$ cat config.mk
export PLATFORM = ihp-sg13g2
export DESIGN_NAME = kan_layer_sequencer
export DESIGN_NICKNAME = d
export VERILOG_FILES = /design/src/rtl/kan_pkg.sv /design/src/rtl/kan_desc_table.sv /design/src/rtl/kan_layer_sequencer.sv
export SDC_FILE = /design/constraint.sdc
export NUM_CORES = 1
export LEC_CHECK = 0
export BUFFER_PORTS_ARGS = -buffer_cell sg13g2_buf_2
export CORE_UTILIZATION = 65
export CTS_CLUSTER_DIAMETER = 40
export DETAILED_ROUTE_END_ITERATION = 12
export GPL_TIMING_DRIVEN = 0
export PLACE_DENSITY_LB_ADDON = 0.12
export SYNTH_ARGS = -nofsm -noshare
export SYNTH_HDL_FRONTEND = slang
export SYNTH_SLANG_ARGS = --single-unit
$ cat constraint.sdc
create_clock -name s_axis_aclk -period 2.7 [get_ports s_axis_aclk]
set_clock_uncertainty 0.05 [all_clocks]
set_input_delay 0.54 -clock s_axis_aclk [delete_from_list [all_inputs] [get_ports s_axis_aclk]]
set_output_delay 0.54 -clock s_axis_aclk [all_outputs]
set_load 0.01 [all_outputs]
$ cat src/rtl/kan_pkg.sv
// kan_pkg: shared FSM states, error codes and descriptor layout for the KAN layer sequencer.
package kan_pkg;
  localparam int KAN_ADDRWIDTH = 32;
  localparam int KAN_LG_LAYERSIZE = 12;
  typedef enum logic [2:0] {
    S_IDLE, S_CHECK, S_LOAD, S_CLEAR, S_START, S_RUN, S_DONE, S_ERR
  } state_t;
  localparam logic [1:0] ERR_NONE  = 2'd0;
  localparam logic [1:0] ERR_DESC  = 2'd1;
  localparam logic [1:0] ERR_WDOG  = 2'd2;
  localparam logic [1:0] ERR_COUNT = 2'd3;
  typedef struct packed {
    logic [KAN_ADDRWIDTH-1:0]    base;
    logic [KAN_ADDRWIDTH-1:0]    zero;
    logic [KAN_LG_LAYERSIZE-1:0] in_size;
    logic [KAN_LG_LAYERSIZE-1:0] out_size;
  } desc_t;
endpackage

$ cat src/rtl/kan_desc_table.sv
// kan_desc_table: per-layer descriptor register file, one write port, one registered read port.
module kan_desc_table #(
  parameter int W = 88,
  parameter int AW = 3
) (
  input  logic          clk,
  input  logic          we,
  input  logic [AW-1:0] wr_addr,
  input  logic [W-1:0]  wr_data,
  input  logic [AW-1:0] rd_addr,
  output logic [W-1:0]  rd_data
);
  logic [W-1:0] mem [2**AW];
  logic [W-1:0] rd_q;
  always_ff @(posedge clk) begin
    if (we) mem[wr_addr] <= wr_data;
    rd_q <= mem[rd_addr];
  end
  assign rd_data = rd_q;
endmodule

$ cat src/rtl/kan_layer_sequencer.sv
// kan_layer_sequencer: steps the loader/kernel datapath through a table of layer descriptors,
// with a per-layer clear, start pulse, tlast completion watch and watchdog.
module kan_layer_sequencer
  import kan_pkg::*;
#(
  parameter int ADDRWIDTH     = 32,
  parameter int LG_LAYERSIZE  = 12,
  parameter int LG_MAX_LAYERS = 3,
  parameter int CLEAR_CYCLES  = 2,
  parameter int WATCHDOG      = 65535
) (
  input  logic                      s_axis_aclk,
  input  logic                      s_axis_areset,
  input  logic                      cfg_we,
  input  logic [LG_MAX_LAYERS-1:0]  cfg_addr,
  input  logic [ADDRWIDTH-1:0]      cfg_base_address,
  input  logic [ADDRWIDTH-1:0]      cfg_zero_address,
  input  logic [LG_LAYERSIZE-1:0]   cfg_in_size,
  input  logic [LG_LAYERSIZE-1:0]   cfg_out_size,
  input  logic [LG_MAX_LAYERS:0]    cfg_num_layers,
  input  logic                      start,
  output logic                      busy,
  output logic                      done,
  output logic                      error,
  output logic [1:0]                err_code,
  output logic [ADDRWIDTH-1:0]      base_address,
  output logic [ADDRWIDTH-1:0]      zero_address,
  output logic [LG_LAYERSIZE-1:0]   input_layersize,
  output logic [LG_LAYERSIZE-1:0]   output_layersize,
  output logic [LG_LAYERSIZE+2:0]   kernel_input_count,
  output logic                      datapath_rst,
  output logic                      layer_start,
  output logic [LG_MAX_LAYERS-1:0]  layer_idx,
  input  logic                      m_axis_tvalid,
  input  logic                      m_axis_tready,
  input  logic                      m_axis_tlast
);
  localparam int DW = 2 * ADDRWIDTH + 2 * LG_LAYERSIZE;
  localparam int CW = $clog2(CLEAR_CYCLES + 1);
  localparam int WW = $clog2(WATCHDOG + 1);
  localparam int KW = LG_LAYERSIZE + 3;
  localparam logic [LG_MAX_LAYERS:0] MAXL = (LG_MAX_LAYERS + 1)'(2 ** LG_MAX_LAYERS);
  localparam logic [CW-1:0] CLR_LAST = CW'(CLEAR_CYCLES - 1);
  localparam logic [WW-1:0] WD_INIT = WW'(WATCHDOG);
  state_t state_q, state_d;
  logic [LG_MAX_LAYERS:0] num_q, num_d;
  logic [LG_MAX_LAYERS-1:0] idx_q, idx_d;
  logic [CW-1:0] clr_q, clr_d;
  logic [WW-1:0] wd_q, wd_d;
  logic error_q, error_d;
  logic [1:0] code_q, code_d;
  logic [ADDRWIDTH-1:0] base_q, base_d, zero_q, zero_d;
  logic [LG_LAYERSIZE-1:0] in_q, in_d, out_q, out_d;
  logic [KW-1:0] kic_q, kic_d;
  logic [DW-1:0] rd_data;
  logic [ADDRWIDTH-1:0] rd_base, rd_zero;
  logic [LG_LAYERSIZE-1:0] rd_in, rd_out;
  logic desc_ok, beat, last_layer;
  assign {rd_base, rd_zero, rd_in, rd_out} = rd_data;
  assign desc_ok = rd_in != '0 && rd_out != '0 && rd_in[1:0] == 2'b00 && rd_out[1:0] == 2'b00;
  assign beat = m_axis_tvalid && m_axis_tready;
  assign last_layer = ((LG_MAX_LAYERS + 1)'(idx_q) + (LG_MAX_LAYERS + 1)'(1)) == num_q;
  // Read address follows the next index so the descriptor is already registered when LOAD is reached.
  kan_desc_table #(.W(DW), .AW(LG_MAX_LAYERS)) u_table (
    .clk    (s_axis_aclk),
    .we     (cfg_we && state_q == S_IDLE),
    .wr_addr(cfg_addr),
    .wr_data({cfg_base_address, cfg_zero_address, cfg_in_size, cfg_out_size}),
    .rd_addr(idx_d),
    .rd_data(rd_data)
  );
  always_comb begin
    state_d = state_q;
    num_d = num_q;
    idx_d = idx_q;
    clr_d = clr_q;
    wd_d = wd_q;
    error_d = error_q;
    code_d = code_q;
    base_d = base_q;
    zero_d = zero_q;
    in_d = in_q;
    out_d = out_q;
    kic_d = kic_q;
    case (state_q)
      S_IDLE: if (start) begin
        state_d = S_CHECK;
        num_d = cfg_num_layers;
        error_d = 1'b0;
        code_d = ERR_NONE;
        idx_d = '0;
      end
      S_CHECK: begin
        state_d = num_q == '0 ? S_DONE : num_q > MAXL ? S_ERR : S_LOAD;
        error_d = num_q > MAXL;
        code_d = num_q > MAXL ? ERR_COUNT : ERR_NONE;
      end
      S_LOAD: if (!desc_ok) begin
        state_d = S_ERR;
        error_d = 1'b1;
        code_d = ERR_DESC;
      end else begin
        state_d = S_CLEAR;
        base_d = rd_base;
        zero_d = rd_zero;
        in_d = rd_in;
        out_d = rd_out;
        kic_d = KW'({rd_in, 2'b00}) + KW'(rd_in);
        clr_d = CLR_LAST;
      end
      S_CLEAR: begin
        state_d = clr_q == '0 ? S_START : S_CLEAR;
        clr_d = clr_q == '0 ? clr_q : clr_q - CW'(1);
      end
      S_START: begin
        state_d = S_RUN;
        wd_d = WD_INIT;
      end
      S_RUN: if (beat && m_axis_tlast) begin
        idx_d = idx_q + LG_MAX_LAYERS'(1);
        state_d = last_layer ? S_DONE : S_LOAD;
      end else if (beat) begin
        wd_d = WD_INIT;
      end else if (wd_q == WW'(1)) begin
        state_d = S_ERR;
        error_d = 1'b1;
        code_d = ERR_WDOG;
      end else begin
        wd_d = wd_q - WW'(1);
      end
      default: state_d = S_IDLE;
    endcase
  end
  always_ff @(posedge s_axis_aclk) begin
    if (s_axis_areset) begin
      state_q <= S_IDLE;
      num_q <= '0;
      idx_q <= '0;
      clr_q <= '0;
      wd_q <= '0;
      error_q <= 1'b0;
      code_q <= ERR_NONE;
      base_q <= '0;
      zero_q <= '0;
      in_q <= '0;
      out_q <= '0;
      kic_q <= '0;
    end else begin
      state_q <= state_d;
      num_q <= num_d;
      idx_q <= idx_d;
      clr_q <= clr_d;
      wd_q <= wd_d;
      error_q <= error_d;
      code_q <= code_d;
      base_q <= base_d;
      zero_q <= zero_d;
      in_q <= in_d;
      out_q <= out_d;
      kic_q <= kic_d;
    end
  end
  assign busy = state_q != S_IDLE && state_q != S_DONE;
  assign done = state_q == S_DONE;
  assign layer_start = state_q == S_START;
  assign datapath_rst = !(state_q == S_START || state_q == S_RUN);
  assign error = error_q;
  assign err_code = code_q;
  assign layer_idx = idx_q;
  assign base_address = base_q;
  assign zero_address = zero_q;
  assign input_layersize = in_q;
  assign output_layersize = out_q;
  assign kernel_input_count = kic_q;
endmodule

==> metrics.yaml <==
status: "finished with violations"
violations: "max-fanout violations"
hold_viol: 0
crit_type: "reg -> reg"
overflow: 0
vias: 30900
cp_common_cell: "buf_8"
drt_iter0_drc: 1980
viasPerCell: 6.15
p_leak_nw: 2200
whs_ns: 0.223
syn_to_final_growth_pct: 26.3
drcViolationCount: 0
diodes: 0
fp.coreArea_um2: 119000
relSlewSlack: 0.782
peakVddDrop_uv: 17400
clk_path_buf_depth: 4
drv_slew: 0
wirelength_um: 169000
drv_fanout: 1
insertion_delay_ns: 0.41
hpwl_um: 121000
portBuffers: 122
min_period_ns: 2.59
grt.total_usage: 0.147
avgSynthCellArea_um2: 22.9
gp_congestion: 0.499
grt_pass1_wl_um: 249000
h-tree-depth: 5
fmax_ghz: 0.386
io_pins: 215
grt_max_degree: 17
synth.yosys.warnings: 1
syn-instance-count: 3424
start_kind: "flop"
mostFrequentLayoutCells: "dfrbpq_1 (924), tiehi (924), mux2_1 (795)"
cap_violations: 0
clock-sinks: 924
n_tap_cell: 0
worst_setup_path_end_kind: "flop"
fp-row-count: 91
final_cell_count_no_fill: 5029
synth_area_um2: 78400
place_inst: 4711
cp.required_ns: 2.93
yosysSeqAreaShare: 0.578
setup_viol: 0
firstDrtPassIters: 5
clkSlewWorstSetupHoldPaths_ns: 0.02
cp_cell_sequence: "buf_8 > buf_1 > nand3b_1 > buf_4 > nor2_2 > buf_8 > buf_8 > buf_1 > a22oi_1 > buf_8 > buf_8 > buf_2 > buf_16 > buf_2 > mux2_1"
dieWidth_um: 382
ant_nets: 0
worst_slack_ns: 0.111
die_area_um2: 146000
numCtsBuffers: 204
crit_slowest_cell: "buf_1"
worst-path-max-fanout: 8
multi_input_area_um2: 28700
start_util: 0.657
hold_class: "reg -> reg"
slowest_delay_ns: 0.23
cts_tree: "built"
total_power_w: 0.0556
power-per-cell-area_nw_per_um2: 562
cts_root_buffer: "buf_16"
fillers: 3764
worstMarginPinSlew_ns: 0.546
fin_crit_sh: 0.959
seq_area_um2: 45300
first_global_vias: 31900
drive_above_1_share: 0.134
antenna_found_initial: 0
rsz0062_at_grt: "false"
route.detailed.wl_per_inst_um: 33.6
final_nets: 5021
arrival_ns: 2.82
ys_types: 36
die_y_um: 382
yosys_register_bits: 924
place_ws_ns: -0.524
fin_util: 0.830
## cells by family after synthesis
family / synth area share
muxes: 0.227
other: 0.0000926
AOI/OAI and AO/OA: 0.0881
buffers and inverters: 0.0566
and+or+nand+nor: 0.0485
xor gates and xnor gates: 0.00241
DFF: 0.578
## cell usage after synthesis
library cell | number | area share
dfrbpq_1 | 924 | 0.58
mux2_1 | 795 | 0.18
o21ai_1 | 390 | 0.045
a21oi_1 | 234 | 0.027
nand2_1 | 221 | 0.020
buf_1 | 150 | 0.014
buf_2 | 123 | 0.014
nor3_1 | 110 | 0.013
a22oi_1 | 93 | 0.013
mux4_1 | 88 | 0.043
buf_4 | 68 | 0.013
buf_8 | 44 | 0.013
nor2_1 | 30 | 0.0028
inv_1 | 29 | 0.0020
nand3_1 | 17 | 0.0020
nor4_1 | 11 | 0.0015
or2_1 | 10 | 0.0012
nand2b_1 | 9 | 0.0010
nor2b_1 | 9 | 0.0010
a21o_1 | 8 | 0.0013
a221oi_1 | 8 | 0.0015
and2_1 | 8 | 0.00093
nand3b_1 | 7 | 0.0011
xor2_1 | 7 | 0.0013
nor3_2 | 6 | 0.0013
xnor2_1 | 6 | 0.0011
nand4_1 | 5 | 0.00069
nor2_2 | 4 | 0.00056
and3_1 | 2 | 0.00032
or3_1 | 2 | 0.00032
a21oi_2 | 1 | 0.00019
buf_16 | 1 | 0.00058
nand2_2 | 1 | 0.00014
nor4_2 | 1 | 0.00028
or4_1 | 1 | 0.00019
tiehi | 1 | 0.000093
## registers in the layout, indices dropped and copies added, names as in the netlist
register	flops
error	1
base_address	32
u_table.mem	704
layer_idx	3
err_code	2
kernel_input_count	13
clr_q	2
input_layersize	12
wd_q	16
state_q	3
u_table.rd_data	88
num_q	4
output_layersize	12
zero_address	32
## area by class of cell
cell class                 count  share of cell area
buffer                       386              0.0433
sequential                   924               0.457
multi-input combinational   2084               0.290
tie                          924              0.0678
clock buffer                 239               0.105
timing repair buffer         366              0.0296
clock inverter                77             0.00589
inverter                      29             0.00160
## final timing paths
kind / start / endpoint / slack, ns / depth (start not counted)
setup reg to reg: state_q[0] / u_table.rd_data[86] / 0.11 / 15
setup / recovery: state_q[0] / u_table.rd_data[86] / 0.11 / 15
hold / removal: u_table.rd_data[26] / zero_address[2] / 0.22 / 2
hold reg to reg: u_table.rd_data[26] / zero_address[2] / 0.22 / 2
## what timing repair did
action,in CTS,in global routing
hold buffers,0,0
setup buffers,0,2
gates resized for setup,8,8
endpoints found under the setup margin,72,35
hold endpoints to repair,0,0
pin swaps,1,1
## metal layers
metal,global-route usage,wire [um]
Metal5,0,159
Metal3,0.242,77100
Metal2,0.348,83800
Metal4,0.00616,7960
## worst max-delay path, delay by kind of cell, from the launching register on
kind	cells	cell delay [ns]
flip-flops	1	0.18
multiplexers	1	0.18
AND/OR/NAND/NOR	2	0.25
buffers and inverters	11	1.56
AO/OA/AOI/OAI	1	0.21
## through the flow
step | instance area [um^2] | setup TNS [ns]
global placement | 86200 | 0
floorplan | 85100 | 0
global route | 99000 | 0
detailed placement | 87900 | -21.11
finish | 99000 | 0
CTS | 98900 | 0
## report_power, final
group | internal, W | switching (W)
registers | 0.0269 | 0.00226
clock network | 0.0124 | 0.00514
logic | 0.00503 | 0.00390
Power figures use the tool's default switching activity.
